[src/rtl/accel_job_sched_if.sv]
// Job scheduler bus bundle: two requester ports, the response port and the accelerator register bus.
// The master modport is the environment (requesters, response sink, accelerator); the slave modport is the scheduler.
interface accel_job_sched_if;
  logic         req0_valid;
  logic         req0_ready;
  logic [127:0] req0_key;
  logic [127:0] req0_pt;
  logic         req1_valid;
  logic         req1_ready;
  logic [127:0] req1_key;
  logic [127:0] req1_pt;
  logic         rsp_valid;
  logic         rsp_ready;
  logic         rsp_id;
  logic [127:0] rsp_ct;
  logic         rsp_timeout;
  logic [31:0]  acc_addr;
  logic         acc_wr_en;
  logic         acc_select;
  logic [31:0]  acc_wdata;
  logic [31:0]  acc_rdata;

  modport master (
    output req0_valid, req0_key, req0_pt, req1_valid, req1_key, req1_pt, rsp_ready, acc_rdata,
    input  req0_ready, req1_ready, rsp_valid, rsp_id, rsp_ct, rsp_timeout,
    input  acc_addr, acc_wr_en, acc_select, acc_wdata
  );

  modport slave (
    input  req0_valid, req0_key, req0_pt, req1_valid, req1_key, req1_pt, rsp_ready, acc_rdata,
    output req0_ready, req1_ready, rsp_valid, rsp_id, rsp_ct, rsp_timeout,
    output acc_addr, acc_wr_en, acc_select, acc_wdata
  );
endinterface

[src/rtl/accel_job_sched.sv]
// Round-robin scheduler feeding jobs from two requesters through a register-mapped cipher accelerator.
// Optional key cache (skips key writes when the key repeats): define ACCEL_JOB_SCHED_KEY_CACHE_EN.
module accel_job_sched #(
  parameter int TIMEOUT_CYCLES = 64
) (
  input  logic             clk,
  input  logic             rst_n,
  accel_job_sched_if.slave bus,
  output logic             busy
);
  localparam int PCNT_W = ($clog2(TIMEOUT_CYCLES + 2) > 8) ? $clog2(TIMEOUT_CYCLES + 2) : 8;
  localparam logic [31:0] CTRL_ADDR = 32'h20;
  localparam logic [31:0] KEY_BASE  = 32'h28;
  localparam logic [31:0] PT_BASE   = 32'h38;
  localparam logic [31:0] CT_BASE   = 32'h48;

  typedef enum logic [2:0] {IDLE, WR_KEY, WR_PT, GO, POLL, RD_CT, RESP} state_t;

  state_t              state;
  logic [1:0]          idx;
  logic [1:0]          nxt;
  logic [PCNT_W-1:0]   poll_cnt;
  logic                prio;
  logic [127:0]        key_q;
  logic [127:0]        pt_q;
  logic                grant0;
  logic                grant1;
  logic [127:0]        sel_key;
  logic [127:0]        sel_pt;
  logic                key_hit;
  logic                poll_abort;

  function automatic logic [PCNT_W-1:0] sat_inc(input logic [PCNT_W-1:0] v);
    return (&v) ? v : v + 1'b1;
  endfunction

  // prio names the requester that wins a tie
  assign grant0     = (state == IDLE) && bus.req0_valid && (!bus.req1_valid || !prio);
  assign grant1     = (state == IDLE) && bus.req1_valid && (!bus.req0_valid || prio);
  assign bus.req0_ready = grant0;
  assign bus.req1_ready = grant1;
  assign busy       = (state != IDLE);
  assign nxt        = idx + 2'd1;
  assign sel_key    = grant1 ? bus.req1_key : bus.req0_key;
  assign sel_pt     = grant1 ? bus.req1_pt  : bus.req0_pt;
  assign poll_abort = (state == POLL) && !bus.acc_rdata[31] &&
                      (poll_cnt >= PCNT_W'(TIMEOUT_CYCLES));

`ifdef ACCEL_JOB_SCHED_KEY_CACHE_EN
  logic [127:0] cache_key;
  logic         cache_vld;

  assign key_hit = cache_vld && (cache_key == sel_key);

  // The cache tracks what the accelerator holds, so it is refreshed once the last key word lands
  always_ff @(posedge clk or negedge rst_n) begin
    if (!rst_n) begin
      cache_key <= '0;
      cache_vld <= 1'b0;
    end else if (poll_abort) begin
      cache_vld <= 1'b0;
    end else if (state == WR_KEY && idx == 2'd3) begin
      cache_key <= key_q;
      cache_vld <= 1'b1;
    end
  end
`else
  assign key_hit = 1'b0;
`endif

  always_ff @(posedge clk or negedge rst_n) begin
    if (!rst_n) begin
      state           <= IDLE;
      idx             <= '0;
      poll_cnt        <= '0;
      prio            <= 1'b0;
      key_q           <= '0;
      pt_q            <= '0;
      bus.rsp_valid   <= 1'b0;
      bus.rsp_id      <= 1'b0;
      bus.rsp_ct      <= '0;
      bus.rsp_timeout <= 1'b0;
      bus.acc_addr    <= '0;
      bus.acc_wr_en   <= 1'b0;
      bus.acc_select  <= 1'b0;
      bus.acc_wdata   <= '0;
    end else begin
      case (state)
        IDLE: begin
          if (grant0 || grant1) begin
            key_q           <= sel_key;
            pt_q            <= sel_pt;
            bus.rsp_id      <= grant1;
            bus.rsp_timeout <= 1'b0;
            bus.rsp_ct      <= '0;
            prio            <= grant0;
            idx             <= '0;
            bus.acc_wr_en   <= 1'b1;
            bus.acc_select  <= 1'b1;
            if (key_hit) begin
              state         <= WR_PT;
              bus.acc_addr  <= PT_BASE;
              bus.acc_wdata <= sel_pt[31:0];
            end else begin
              state         <= WR_KEY;
              bus.acc_addr  <= KEY_BASE;
              bus.acc_wdata <= sel_key[31:0];
            end
          end
        end
        WR_KEY: begin
          idx <= nxt;
          if (idx == 2'd3) begin
            state         <= WR_PT;
            bus.acc_addr  <= PT_BASE;
            bus.acc_wdata <= pt_q[31:0];
          end else begin
            bus.acc_addr  <= KEY_BASE + {28'd0, nxt, 2'b00};
            bus.acc_wdata <= key_q[{nxt, 5'b0} +: 32];
          end
        end
        WR_PT: begin
          idx <= nxt;
          if (idx == 2'd3) begin
            state         <= GO;
            poll_cnt      <= '0;
            bus.acc_addr  <= CTRL_ADDR;
            bus.acc_wdata <= 32'h0000_0001;
          end else begin
            bus.acc_addr  <= PT_BASE + {28'd0, nxt, 2'b00};
            bus.acc_wdata <= pt_q[{nxt, 5'b0} +: 32];
          end
        end
        GO: begin
          state         <= POLL;
          bus.acc_wr_en <= 1'b0;
          bus.acc_wdata <= '0;
        end
        POLL: begin
          // done wins over the timeout when both land on the same poll
          if (bus.acc_rdata[31]) begin
            state        <= RD_CT;
            idx          <= '0;
            bus.acc_addr <= CT_BASE;
          end else if (poll_abort) begin
            state           <= RESP;
            bus.acc_addr    <= '0;
            bus.acc_select  <= 1'b0;
            bus.rsp_valid   <= 1'b1;
            bus.rsp_timeout <= 1'b1;
            bus.rsp_ct      <= '0;
          end else begin
            poll_cnt <= sat_inc(poll_cnt);
          end
        end
        RD_CT: begin
          bus.rsp_ct[{idx, 5'b0} +: 32] <= bus.acc_rdata;
          idx <= nxt;
          if (idx == 2'd3) begin
            state          <= RESP;
            bus.acc_addr   <= '0;
            bus.acc_select <= 1'b0;
            bus.rsp_valid  <= 1'b1;
          end else begin
            bus.acc_addr <= CT_BASE + {28'd0, nxt, 2'b00};
          end
        end
        RESP: begin
          if (bus.rsp_ready) begin
            state         <= IDLE;
            bus.rsp_valid <= 1'b0;
          end
        end
        default: state <= IDLE;
      endcase
    end
  end
endmodule

[src/flat_wrapper.sv]
// flat-port wrapper written by rule: the top's interface ports become plain ports
module accel_job_sched_flat 
#(
  parameter int TIMEOUT_CYCLES = 64
)
  (clk, rst_n, busy, bus_req0_valid, bus_req0_key, bus_req0_pt, bus_req1_valid, bus_req1_key, bus_req1_pt, bus_rsp_ready, bus_acc_rdata, bus_req0_ready, bus_req1_ready, bus_rsp_valid, bus_rsp_id, bus_rsp_ct, bus_rsp_timeout, bus_acc_addr, bus_acc_wr_en, bus_acc_select, bus_acc_wdata);
  accel_job_sched_if bus_i ();
  input  logic clk;
  input  logic rst_n;
  output logic busy;
  input wire logic [$bits(bus_i.req0_valid)-1:0] bus_req0_valid;
  input wire logic [$bits(bus_i.req0_key)-1:0] bus_req0_key;
  input wire logic [$bits(bus_i.req0_pt)-1:0] bus_req0_pt;
  input wire logic [$bits(bus_i.req1_valid)-1:0] bus_req1_valid;
  input wire logic [$bits(bus_i.req1_key)-1:0] bus_req1_key;
  input wire logic [$bits(bus_i.req1_pt)-1:0] bus_req1_pt;
  input wire logic [$bits(bus_i.rsp_ready)-1:0] bus_rsp_ready;
  input wire logic [$bits(bus_i.acc_rdata)-1:0] bus_acc_rdata;
  output wire logic [$bits(bus_i.req0_ready)-1:0] bus_req0_ready;
  output wire logic [$bits(bus_i.req1_ready)-1:0] bus_req1_ready;
  output wire logic [$bits(bus_i.rsp_valid)-1:0] bus_rsp_valid;
  output wire logic [$bits(bus_i.rsp_id)-1:0] bus_rsp_id;
  output wire logic [$bits(bus_i.rsp_ct)-1:0] bus_rsp_ct;
  output wire logic [$bits(bus_i.rsp_timeout)-1:0] bus_rsp_timeout;
  output wire logic [$bits(bus_i.acc_addr)-1:0] bus_acc_addr;
  output wire logic [$bits(bus_i.acc_wr_en)-1:0] bus_acc_wr_en;
  output wire logic [$bits(bus_i.acc_select)-1:0] bus_acc_select;
  output wire logic [$bits(bus_i.acc_wdata)-1:0] bus_acc_wdata;
  assign bus_i.req0_valid = bus_req0_valid;
  assign bus_i.req0_key = bus_req0_key;
  assign bus_i.req0_pt = bus_req0_pt;
  assign bus_i.req1_valid = bus_req1_valid;
  assign bus_i.req1_key = bus_req1_key;
  assign bus_i.req1_pt = bus_req1_pt;
  assign bus_i.rsp_ready = bus_rsp_ready;
  assign bus_i.acc_rdata = bus_acc_rdata;
  assign bus_req0_ready = bus_i.req0_ready;
  assign bus_req1_ready = bus_i.req1_ready;
  assign bus_rsp_valid = bus_i.rsp_valid;
  assign bus_rsp_id = bus_i.rsp_id;
  assign bus_rsp_ct = bus_i.rsp_ct;
  assign bus_rsp_timeout = bus_i.rsp_timeout;
  assign bus_acc_addr = bus_i.acc_addr;
  assign bus_acc_wr_en = bus_i.acc_wr_en;
  assign bus_acc_select = bus_i.acc_select;
  assign bus_acc_wdata = bus_i.acc_wdata;
  accel_job_sched #(.TIMEOUT_CYCLES(TIMEOUT_CYCLES)) u_core (.clk(clk), .rst_n(rst_n), .bus(bus_i), .busy(busy));
endmodule
[config.mk]
export PLATFORM = ihp-sg13g2
export DESIGN_NAME = accel_job_sched_flat
export DESIGN_NICKNAME = d
export VERILOG_FILES = /design/src/rtl/accel_job_sched_if.sv /design/src/rtl/accel_job_sched.sv /design/src/flat_wrapper.sv
export SDC_FILE = /design/constraint.sdc
export NUM_CORES = 1
export LEC_CHECK = 0
export BUFFER_PORTS_ARGS = -buffer_cell sg13g2_buf_2
export CELL_PAD_IN_SITES_DETAIL_PLACEMENT = 0
export CELL_PAD_IN_SITES_GLOBAL_PLACEMENT = 2
export CORE_AREA = 22 22 364 367
export CTS_BUF_LIST = sg13g2_buf_8 sg13g2_buf_16
export DETAILED_ROUTE_END_ITERATION = 7
export DIE_AREA = 0 0 386 389
export GPL_TIMING_DRIVEN = 0
export PLACE_DENSITY_LB_ADDON = 0.15
export SYNTH_ARGS = -nofsm -noshare
export SYNTH_HDL_FRONTEND = slang
export SYNTH_SLANG_ARGS = --single-unit
[constraint.sdc]
create_clock -name clk -period 1.3 [get_ports clk]
set_input_delay 0.13 -clock clk [delete_from_list [all_inputs] [get_ports clk]]
set_output_delay 0.13 -clock clk [all_outputs]
set_load 0.02 [all_outputs]
[ihp-sg13g2_excerpts/config.mk]
# Some lines of ihp-sg13g2/config.mk
# A value set with ?= is a default, which the design's own settings replace.
export DONT_USE_CELLS += \
sg13g2_lgcp_1 \
sg13g2_sighold \
sg13g2_slgcp_1 \
sg13g2_dfrbp_2
export CORE_MARGIN ?= 17.5
export PLACE_DENSITY ?= 0.65
export MIN_ROUTING_LAYER    ?= Metal2
export MAX_ROUTING_LAYER    ?= Metal5
[ihp-sg13g2_excerpts/tech.lef]
# Some lines of ihp-sg13g2/lef/sg13g2_tech.lef
LAYER Metal2
  TYPE ROUTING ;
  DIRECTION VERTICAL ;
  PITCH 0.48 ;
  WIDTH 0.20 ;
END Metal2
LAYER Metal3
  TYPE ROUTING ;
  DIRECTION HORIZONTAL ;
  PITCH 0.42 ;
  WIDTH 0.20 ;
END Metal3
LAYER Metal4
  TYPE ROUTING ;
  DIRECTION VERTICAL ;
  PITCH 0.48 ;
  WIDTH 0.20 ;
END Metal4
LAYER Metal5
  TYPE ROUTING ;
  DIRECTION HORIZONTAL ;
  PITCH 0.42 ;
  WIDTH 0.20 ;
END Metal5
# Some lines of ihp-sg13g2/lef/sg13g2_stdcell.lef
SITE CoreSite
  CLASS CORE ;
  SIZE 0.48 BY 3.78 ;
END CoreSite
[ihp-sg13g2_excerpts/setRC.tcl]
# Some lines of ihp-sg13g2/setRC.tcl
# kohm/um and pF/um, for estimates until the routed wires are extracted.
set_layer_rc -layer Metal2 -resistance 2.53519E-03 -capacitance 1.69121E-04
set_layer_rc -layer Metal3 -resistance 1.54329E-03 -capacitance 1.82832E-04
set_layer_rc -layer Metal4 -resistance 6.31424E-04 -capacitance 1.66454E-04
set_layer_rc -layer Metal5 -resistance 6.84051E-04 -capacitance 8.57431E-05
set_wire_rc -signal -resistance 2.07259E-03 -capacitance 1.73072E-04
set_wire_rc -clock -resistance 2.48603E-03 -capacitance 1.44812E-04
[ihp-sg13g2_excerpts/cells.lib]
/* Parts of the Liberty data used for synthesis and timing (excerpt, values as in the source).
   Cells: for some kinds of gate, the type with the most total area after synthesis. Some cells of
   the worst setup path after layout are included. Delay tables are given for some arcs of that
   path. Of an arc's conditions, only those that set its delay on the path are kept. Further tables
   are examples, with their first few index points only. Other cells, attributes and tables are
   omitted. */
/* ihp-sg13g2/lib/sg13g2_stdcell_typ_1p20V_25C.lib */
library (sg13g2_stdcell_typ_1p20V_25C) {
  delay_model : table_lookup;
  capacitive_load_unit (1,pf);
  leakage_power_unit : "1pW";
  time_unit : "1ns";
  voltage_unit : "1V";
  nom_temperature : 25;
  nom_voltage : 1.2;
  operating_conditions (sg13g2_stdcell_typ_1p20V_25C) {
    process : 1;
    temperature : 25;
    voltage : 1.2;
  }
  power_lut_template (POWER_7x7ds1) {
    variable_1 : input_transition_time;
    variable_2 : total_output_net_capacitance;
  }
  lu_table_template (TIMING_DELAY_7x7ds1) {
    variable_1 : input_net_transition;
    variable_2 : total_output_net_capacitance;
  }
  power_lut_template (passive_POWER_7x1ds1) {
    variable_1 : input_transition_time;
  }
  cell (sg13g2_a21o_1) {
    area : 12.7008;
    pin (X) {
      direction : "output";
      function : "((A1*A2)+B1)";
      timing () {
        related_pin : "A1";
        timing_sense : positive_unate;
        timing_type : combinational;
        when : "!B1";
        cell_fall (TIMING_DELAY_7x7ds1) {
          index_1 ("0.0186, 0.0966, 0.174, 0.3294, 0.6408, 1.263, 2.5074");
          index_2 ("0.001, 0.0234, 0.039, 0.0648, 0.108, 0.18, 0.3");
          values ( \
            "0.0920313, 0.15567, 0.191379, 0.249237, 0.345431, 0.50541, 0.771917", \
            "0.121914, 0.18623, 0.222115, 0.27992, 0.376049, 0.536137, 0.802504", \
            "0.142003, 0.208081, 0.244239, 0.302252, 0.39852, 0.558587, 0.824769", \
            "0.171254, 0.24099, 0.277612, 0.336056, 0.432499, 0.592608, 0.85904", \
            "0.209216, 0.28636, 0.324124, 0.382978, 0.479533, 0.63979, 0.906487", \
            "0.254496, 0.345753, 0.386177, 0.447115, 0.543385, 0.703412, 0.970003", \
            "0.310362, 0.422948, 0.468375, 0.53322, 0.633791, 0.795325, 1.06228" \
          );
        }
      }
    }
    pin (A1) {
      direction : "input";
      capacitance : 0.00271758;
      rise_capacitance : 0.00270998;
      fall_capacitance : 0.00272519;
    }
    pin (A2) {
      direction : "input";
      capacitance : 0.00280734;
      rise_capacitance : 0.00285139;
      fall_capacitance : 0.00276328;
    }
    pin (B1) {
      direction : "input";
      capacitance : 0.00263163;
      rise_capacitance : 0.00269596;
      fall_capacitance : 0.00256731;
    }
  }
  cell (sg13g2_a21oi_2) {
    area : 14.5152;
    cell_leakage_power : 228.946;
    pin (Y) {
      direction : "output";
      function : "!((A1*A2)+B1)";
      internal_power () {
        related_pin : "B1";
        rise_power (POWER_7x7ds1) {
          index_1 ("0.0186, 0.0966");
          index_2 ("0.001, 0.0468, 0.078");
          values ( \
            "0.00431505, 0.00530775, 0.00522684", \
            "0.00430171, 0.00487837, 0.00482695" \
          );
        }
      }
    }
    pin (A1) {
      direction : "input";
      capacitance : 0.00581304;
      rise_capacitance : 0.00575811;
      fall_capacitance : 0.00586796;
    }
    pin (A2) {
      direction : "input";
      capacitance : 0.00608028;
      rise_capacitance : 0.00617136;
      fall_capacitance : 0.0059892;
    }
    pin (B1) {
      direction : "input";
      capacitance : 0.00564011;
      rise_capacitance : 0.00578165;
      fall_capacitance : 0.00549856;
    }
  }
  cell (sg13g2_and2_1) {
    area : 9.072;
    cell_leakage_power : 137.61;
    pin (X) {
      direction : "output";
      function : "(A*B)";
    }
    pin (A) {
      direction : "input";
      capacitance : 0.00254256;
      rise_capacitance : 0.00254437;
      fall_capacitance : 0.00254074;
    }
    pin (B) {
      direction : "input";
      capacitance : 0.00253612;
      rise_capacitance : 0.0025895;
      fall_capacitance : 0.00248274;
    }
  }
  cell (sg13g2_buf_1) {
    area : 7.2576;
    pin (X) {
      direction : "output";
      function : "A";
      timing () {
        related_pin : "A";
        timing_sense : positive_unate;
        timing_type : combinational;
        cell_rise (TIMING_DELAY_7x7ds1) {
          index_1 ("0.0186, 0.0966, 0.174, 0.3294, 0.6408, 1.263, 2.5074");
          index_2 ("0.001, 0.0234, 0.039, 0.0648, 0.108, 0.18, 0.3");
          values ( \
            "0.0497009, 0.115315, 0.158891, 0.230819, 0.350969, 0.551218, 0.884669", \
            "0.0829743, 0.149228, 0.192875, 0.26469, 0.385024, 0.585176, 0.91895", \
            "0.103788, 0.170779, 0.214343, 0.286279, 0.406452, 0.606907, 0.940268", \
            "0.132908, 0.202704, 0.246186, 0.317797, 0.437829, 0.63809, 0.971759", \
            "0.172056, 0.249008, 0.292117, 0.363637, 0.483223, 0.683356, 1.01661", \
            "0.224761, 0.315172, 0.358203, 0.429152, 0.5489, 0.747993, 1.08054", \
            "0.295565, 0.406667, 0.45348, 0.525325, 0.64542, 0.845755, 1.1786" \
          );
        }
      }
    }
    pin (A) {
      direction : "input";
      capacitance : 0.00226339;
      rise_capacitance : 0.00229273;
      fall_capacitance : 0.00223405;
    }
  }
  cell (sg13g2_dfrbpq_1) {
    area : 48.9888;
    cell_leakage_power : 510.516;
    pin (Q) {
      direction : "output";
      function : "IQ";
    }
    pin (CLK) {
      direction : "input";
      capacitance : 0.00276968;
      rise_capacitance : 0.00296935;
      fall_capacitance : 0.00253673;
      internal_power () {
        rise_power (passive_POWER_7x1ds1) {
          index_1 ("0.0186, 0.0966, 0.174");
          values ( \
            "0.0110468, 0.0106605, 0.0106869" \
          );
        }
      }
    }
    pin (D) {
      direction : "input";
      capacitance : 0.00141962;
      rise_capacitance : 0.00140953;
      fall_capacitance : 0.00142972;
    }
    pin (RESET_B) {
      direction : "input";
      capacitance : 0.00508666;
      rise_capacitance : 0.00509659;
      fall_capacitance : 0.00507838;
    }
    ff (IQ,IQN) {
      clear : "RESET_B'";
      clocked_on : "CLK";
      next_state : "D";
    }
  }
  cell (sg13g2_dfrbpq_2) {
    area : 50.8032;
    pin (Q) {
      direction : "output";
      function : "IQ";
      timing () {
        related_pin : "CLK";
        timing_sense : non_unate;
        timing_type : rising_edge;
        cell_rise (TIMING_DELAY_7x7ds1) {
          index_1 ("0.0186, 0.0966, 0.174, 0.3294, 0.6408, 1.263, 2.5074");
          index_2 ("0.001, 0.0468, 0.078, 0.1296, 0.216, 0.36, 0.6");
          values ( \
            "0.167479, 0.239245, 0.282804, 0.354412, 0.474129, 0.673521, 1.006", \
            "0.205028, 0.276785, 0.320311, 0.392013, 0.511729, 0.711206, 1.04357", \
            "0.230715, 0.302456, 0.345941, 0.417511, 0.537241, 0.736556, 1.0695", \
            "0.269105, 0.340814, 0.384362, 0.455974, 0.575667, 0.774967, 1.10725", \
            "0.3243, 0.396061, 0.439583, 0.511148, 0.630938, 0.830225, 1.16242", \
            "0.400433, 0.47233, 0.515871, 0.587529, 0.707205, 0.906748, 1.23883", \
            "0.502744, 0.575123, 0.618683, 0.690349, 0.810033, 1.00941, 1.34157" \
          );
        }
      }
    }
    pin (CLK) {
      direction : "input";
      capacitance : 0.00277906;
      rise_capacitance : 0.00297907;
      fall_capacitance : 0.00254571;
    }
    pin (D) {
      direction : "input";
      capacitance : 0.00142328;
      rise_capacitance : 0.00141333;
      fall_capacitance : 0.00143324;
    }
    pin (RESET_B) {
      direction : "input";
      capacitance : 0.00513072;
      rise_capacitance : 0.00514108;
      fall_capacitance : 0.00512209;
    }
    ff (IQ,IQN) {
      clear : "RESET_B'";
      clocked_on : "CLK";
      next_state : "D";
    }
  }
}
==> Word level (Yosys, flattened, before mapping) <==
Index checks and enable logic that the tools add are counted.
W data, S select, Z words.
{ "classes": {"n_shift": 4, "reduce_logical": 36, "n_mux": 47, "n_eq_ne": 18, "addsub": 6, "n_lt_le_gt_ge": 1} }
{ "op_table": {"columns": ["op", "count"], "rows": [
  ["$mux W128", 5],
  ["$pmux W128 S3", 1],
  ["$mux W32", 9],
  ["$shiftx A128 B8 Y32", 2],
  ["$pmux W32 S5", 1],
  ["$bwmux W128", 1],
  ["$pmux W32 S4", 1],
  ["$shift A32 B9 Y128 const A", 1],
  ["$shiftx A32 B9 Y128", 1],
  ["$mux W8", 4],
  ["$mux W3", 7],
  ["$pmux W3 S7", 1],
  ["$pmux W8 S2", 1],
  ["$reduce_and A5 Y1", 3],
  ["$add A6 B4 Y7 const A", 2],
  ["$ne A2 B2 Y1 const B", 6],
  ["$reduce_bool A3 Y1", 4],
  ["$eq A3 B3 Y1 const B", 3],
  ["$mux W1", 9],
  ["$neg A7 Y9", 1],
  ["$add A7 B4 Y8 const A", 1],
  ["$add A8 B1 Y8 const B", 1],
  ["$ge A8 B7 Y1 const B", 1],
  ["$ne A2 B1 Y1 const B", 4],
  ["other kinds (22)", 42]
]} }
{ "totals": {"out_inout_bits": 200, "inputBits": 549, "wordCells": 126, "register_bits": 467} }

==> Longest topological paths before layout <==
{ "depth": {"word_depth": 6, "ltp_mapped": 11, "mapped_depth_nobuf": 6} }

==> Least setup slack after synthesis <==
No wires, ideal clock.
{ "synth_path": {"path_kind": "register -> register", "startpoint": "register u_core.idx[0]", "endpoint": "register, netlist name u_core.bus.acc_wdata[11]", "required_ns": 1.172, "slack_ns": 0.124, "period_less_slack_ns": 1.176, "arrival_time_ns": 1.047, "stages_incl_launch_ff": 7, "path_buffers": 3, "setup_ns": 0.128, "path_cell_list": "dfrbpq_1 buf_4 buf_4 buf_2 mux4_1 a221oi_1 a22oi_1"} }
{ "synth_between": {"elab_chain_len": 4, "elab_cells_between_ends": 7, "classes_between": "1 x add/sub; 1 x eq/ne; 2 x shift; 3 x mux"} }
{ "synth_rtl": {"columns": ["element", "line_no", "source"], "rows": [
  ["from (decl)", "accel_job_sched.sv:20", "logic [1:0] idx;"],
  ["from (signal assigned)", "accel_job_sched.sv:112", "idx <= nxt;"],
  ["from (signal assigned)", "accel_job_sched.sv:123", "idx <= nxt;"],
  ["from (signal assigned)", "accel_job_sched.sv:158", "idx <= nxt;"],
  ["$add A2 B1 Y2", "accel_job_sched.sv:43", "assign nxt = idx + 2'd1;"],
  ["$shiftx A128 B8 Y32 (on tied branches)", "accel_job_sched.sv:131, accel_job_sched.sv:119", null],
  ["$mux W32 (on tied branches)", "accel_job_sched.sv:124, accel_job_sched.sv:113", null],
  ["$pmux W32 S4 (*)", "accel_job_sched.sv:88", "case (state)"]
]} }
Every way passes the cells marked *; elsewhere a longest branch is shown, timed or not.
A chain may end at the register's enable or synchronous reset.

==> Worst setup path after layout <==
{ "layout_path": {"startpoint": "register u_core.state[1]", "endpoint": "register, netlist name u_core.bus.acc_wdata[4]"} }
{ "layout_between": {"elab_chain_len": 6, "elab_cells_between_ends": 15, "classes_between": "4 x eq/ne; 3 x mux; 8 x reduce/logical"} }
{ "layout_rtl": {"columns": ["element", "line_no", "source"], "rows": [
  ["from (decl)", "accel_job_sched.sv:19", "state_t state;"],
  ["from (signal assigned)", "accel_job_sched.sv:73", "state <= IDLE;"],
  ["from (signal assigned)", "accel_job_sched.sv:101", "state <= WR_PT;"],
  ["from (signal assigned)", "accel_job_sched.sv:105", "state <= WR_KEY;"],
  ["$logic_not A3 Y1", "accel_job_sched.sv:38, accel_job_sched.sv:39, accel_job_sched.sv:88", null],
  ["$logic_and A1 B1 Y1 (on tied branches) (2 in series)", "accel_job_sched.sv:39, accel_job_sched.sv:38", null],
  ["$mux W128 or $logic_or A1 B1 Y1 (tied branches)", "accel_job_sched.sv:44, accel_job_sched.sv:90", null],
  ["$mux W32 or $ne A2 B2 Y1 (tied branches)", null, null],
  ["$pmux W32 S4 or $reduce_and A2 Y1 (tied branches)", null, null]
]} }
Several ways; a longest one is shown, not always the timed one. The select of a mux whose other input is x is not followed.

==> Cells and area after synthesis, for the excerpt's cell types <==
{ "synth_cell_usage": {"columns": ["cell_type", "count", "total_area_um2"], "rows": [
  ["dfrbpq_1", 408, 19987.4],
  ["a21oi_2", 210, 3048.2],
  ["and2_1", 258, 2340.6],
  ["a21o_1", 42, 533.4],
  ["buf_1", 49, 355.6],
  ["types not in the excerpt (30)", 1227, 13110.0],
  ["total", 2194, 39375.3]
]} }

==> Cell delays on the worst setup path of the routed design <==
Extracted parasitics: loads include the wires, and delays are computed at the effective capacitance, not at the whole load.
{ "layout_launch": {"path_kind": "register -> register", "launch_clock_arrival_ns": 0.2974} }
{ "layout_arcs": {"columns": ["cell_type", "pins", "edge_in_out", "input_wire_delay_ns", "input_slew_ns", "fanout", "load_cap_pF", "cell_delay_ns"], "rows": [
  ["dfrbpq_2", "CLK -> Q", "rise -> rise", 0.0000, 0.0273, 2, 0.0131, 0.1905],
  ["buf_1", "A -> X", "rise -> rise", 0.0001, 0.0401, 3, 0.0186, 0.1104],
  ["buf_4", "A -> X", "rise -> rise", 0.0002, 0.0833, 3, 0.0217, 0.1225],
  ["buf_8", "A -> X", "rise -> rise", 0.0002, 0.0399, 8, 0.0490, 0.0845],
  ["nor2_2", "B -> Y", "rise -> fall", 0.0007, 0.0371, 2, 0.0089, 0.0358],
  ["a21o_1", "A1 -> X", "fall -> fall", 0.0001, 0.0260, 1, 0.0098, 0.1199],
  ["buf_8", "A -> X", "fall -> fall", 0.0001, 0.0464, 3, 0.0262, 0.0851],
  ["buf_4", "A -> X", "fall -> fall", 0.0004, 0.0257, 8, 0.0609, 0.1056],
  ["buf_2", "A -> X", "fall -> fall", 0.0033, 0.0611, 3, 0.0131, 0.0973],
  ["buf_4", "A -> X", "fall -> fall", 0.0000, 0.0333, 8, 0.0360, 0.0936],
  ["a221oi_1", "C1 -> Y", "fall -> rise", 0.0005, 0.0411, 1, 0.0131, 0.1599],
  ["a22oi_1", "B1 -> Y", "rise -> fall", 0.0003, 0.2234, 1, 0.0062, 0.1177]
]} }
{ "layout_capture": {"arrival_time_ns": 1.6261, "required_ns": 1.4607, "slack_ns": -0.1655} }

==> run_results.csv <==
group,metric,value,unit
worst_setup_path,critical_path_class,"reg -> reg",
clocking,cts_buffer_depth,3,
worst_setup_path,worstSetupEndpointType,"flop",
floorplan,fp.dieW,386,um
routing,dr.pass1.iters,4,
job,drv_cap,0,
power,power_density,1148,nW/um^2
floorplan,io_pins,749,
worst_setup_path,arrival,1.63,ns
clocking,cts_tree,"done",
timing,setup_viol,367,
status,violations,"setup timing",
timing,fin_crit_sh,112.7,%
timing,grt_setup_unrepaired,"true",
synth,yosysTopAreaCell,"dfrbpq_1",
worst_setup_path,worstPathCellList,"buf_1, buf_4, buf_8, nor2_2, a21o_1, buf_8, buf_4, buf_2, buf_4, a221oi_1, a22oi_1",
timing,fmax,682.4,MHz
final_layout,final_cell_mix,"buf_2 (806), a21oi_2 (434), dfrbpq_1 (403)",
global_route,grt_pass1_wl,203300,um
synth,ys_seq_elements,408,
synth,syn_area_per_cell,17.95,sq um
hold_path,min_path_cells,3,
global_route,grt_max_degree,9,
placed_design,io_buffers,718,
power,p_int,46690,uW
routing,finalWirelength,149400,um
worst_setup_path,cp.required,1.46,ns
power,p_leak,4.205,uW
status,status,"finished with violations",
synth,synthFlopType,"dfrbpq_1",
global_route,antenna_found_initial,0,
global_route,grt_util_all_layers,12.48,%
timing,tightest_slew,0.2779,ns
timing,hold_viol_final,0,
worst_setup_path,startpoint_type,"flop",
worst_setup_path,critPathTopFamily,"buffers and inverters",
synth,syn_inst,2194,
routing,drtIter0Drc,954,
routing,wl_per_cell,43.44,um
placed_design,finalWeightedCongestion,0.6202,
synth,synth_top_area_share,50.76,%
worst_setup_path,slowest_delay,0.19,ns
timing,maxSlewViolCount,0,
floorplan,initial_core_util,33.50,%
power,power.share.clock,16.5,%
global_route,grt_overflow,0,
timing,final.setup.tns,-29.63,ns
power,p_total,67990,uW
hold_path,worstHoldPathType,"in -> reg",
power,p_sw,21300,uW
timing,hold_slack,0.04485,ns
clocking,path_clk_slew,0.03,ns
synth,ys_types,35,
worst_setup_path,cpMostUsedCell,"buf_4",
floorplan,die_area,150200,sq um
final_layout,drive_above_1_share,47.80,%
power,ir_drop,27.73,mV
routing,ant_nets,0,
floorplan,rows,91,
clocking,insertion_delay,0.30,ns
synth,ys_warn_count,1,
placed_design,pre_cts_ws,-1.579,ns
worst_setup_path,r2r_cells,11,
routing,drc,0,
synth,netlist_area,39380,sq um
worst_setup_path,r2r_setup_slack,-0.17,ns
timing,fanout_violations,0,
timing,finalCriticalPeriod,1.465,ns
hold_path,min-delay-start,"bus_req0_key[43]",
worst_setup_path,crit_buf_inv,7,
synth,synth.area.top_cells,"dfrbpq_1 (51%), a21oi_2 (7.7%), a21oi_1 (6.5%)",
final_layout,stdcell_area,59240,sq um
power,combPwrFrac,44.5,%
power,p_sw_share,31.32,%
placed_design,dpl_cell_area,47840,sq um
routing,vias_per_cell,6.026,
final_layout,syn2layout_area_growth,50.43,%
final_layout,diodes,0,
worst_setup_path,rr_startpoint,"u_core.state[1]$_DFFE_PN0P_",
timing,setup_ws,-0.1655,ns
clocking,clockRootBuffer,"buf_16",
final_layout,final_common_cell,"buf_2",
timing,slew_headroom,88.92,%
placed_design,post-dp-hpwl,125000,um
floorplan,coreArea,117600,sq um
worst_setup_path,cpMaxStageDelayCell,"dfrbpq_2",
clocking,cts_max_level,3,
clocking,cts_made_buffers,60,
final_layout,fin_nets,3985,
power,seq_power_share,39.0,%
worst_setup_path,r2r_end,"u_core.bus.acc_wdata[4]$_DFFE_PN0P_",
synth,yosysSeqAreaShare,50.76,%
hold_path,holdPathEnd,"u_core.key_q[43]$_DFFE_PN0P_",
timing,clock_skew,0.009167,ns
global_route,grt_pass1_vias,22330,
floorplan,die_y,389,um
worst_setup_path,critPathMaxFanout,8,
clocking,clock-sinks,408,
floorplan,tap_cells,0,
routing,dr_total_vias,20722,
cells by family after synthesis:
family / after synthesis / share of synthesized area, %
AO/OA/AOI/OAI: 764 / 22.11
buffers and inverters: 367 / 10.04
flip-flops: 408 / 50.76
multiplexers: 66 / 4.663
other: 1 / 0.01843
AND/OR/NAND/NOR: 588 / 12.40
through the flow:
stage / std cells / utilization, %
final: 3439 / 50.39
after global routing: 3439 / 50.39
after CTS: 3417 / 49.20
after detailed placement: 3180 / 40.69
after global placement: 2938 / 39.20
after floorplan: 2220 / -
power by group through the flow:
stage | registers, uW | clock network [uW] | logic, uW
final | 26500 | 11200 | 30200
after global routing | 26900 | 11700 | 32300
after CTS | 26500 | 11300 | 28600
after detailed placement | 26600 | 0 | 23500
after global placement | 26800 | 0 | 21800
after floorplan | 27100 | 0 | 12900
worst max-delay path by stage:
stage,start,to,depth (start not counted)
after floorplan,u_core.idx[0]$_DFFE_PN0P_,u_core.bus.acc_wdata[11]$_DFFE_PN0P_,6
after global placement,rst_n,u_core.bus.rsp_ct[16]$_DFFE_PN0P_,1
after detailed placement,u_core.state[2]$_DFFE_PN0P_,u_core.key_q[94]$_DFFE_PN0P_,14
after CTS,u_core.state[2]$_DFFE_PN0P_,bus_req1_ready,9
after global routing,u_core.state[0]$_DFFE_PN0P_,u_core.pt_q[31]$_DFFE_PN0P_,11
final,u_core.state[1]$_DFFE_PN0P_,u_core.bus.acc_wdata[4]$_DFFE_PN0P_,11
worst min-delay path, stage by stage:
cell	delay [ns]
buf_2	0.06
a21oi_2	0.07
a21oi_2	0.05
routing by layer:
metal	global-route usage [%]	vias up	routed length, um	share of wire [%]
Metal5	0	-	0	0
Metal4	0.1527	0	2220	1.5
Metal3	21.77	343	72350	48
Metal2	28.56	10006	74800	50
Metal1	-	10373	-	-
cell usage after synthesis, drive strengths merged (21+ instances only):
| cell type | n |
|---|---|
| mux4 | 32 |
| and2 | 258 |
| a21o | 42 |
| mux2 | 34 |
| a21oi | 491 |
| nor2 | 275 |
| a22oi | 166 |
| buf | 224 |
| nand2 | 21 |
| o21ai | 31 |
| dfrbpq | 408 |
| inv | 143 |
| a221oi | 34 |
cell type report:
cell class	instances	area, sq um
Inverter	143	812.9
Multi-Input combinational cell	1418	16730
Buffer	212	3642
Sequential cell	408	20000
Fill cell	6742	58320
Clock buffer	65	2948
Timing Repair Buffer	1166	14910
Tie cell	27	196.0
state kept, by name (all words and copies together), names as in the netlist:
register	count
u_core.bus.acc_wr_en	1
u_core.bus.acc_wdata	32
u_core.bus.acc_select	1
u_core.bus.rsp_id	1
u_core.bus.rsp_ct	128
u_core.prio	1
u_core.key_q	96
u_core.bus.acc_addr	5
u_core.bus.rsp_valid	1
u_core.pt_q	128
u_core.poll_cnt	8
u_core.bus.rsp_timeout	1
u_core.state	3
u_core.idx	2
what timing repair did:
| action | in CTS | in global routing |
|---|---|---|
| resized for setup | 719 | 156 |
| pin swaps | 400 | 126 |
| setup buffers | 58 | 34 |
| hold endpoints to repair | 160 | 2 |
| setup endpoints to repair | 472 | 420 |
| hold buffers | 124 | 2 |
No activity file was read; power rests on OpenSTA's default activity.
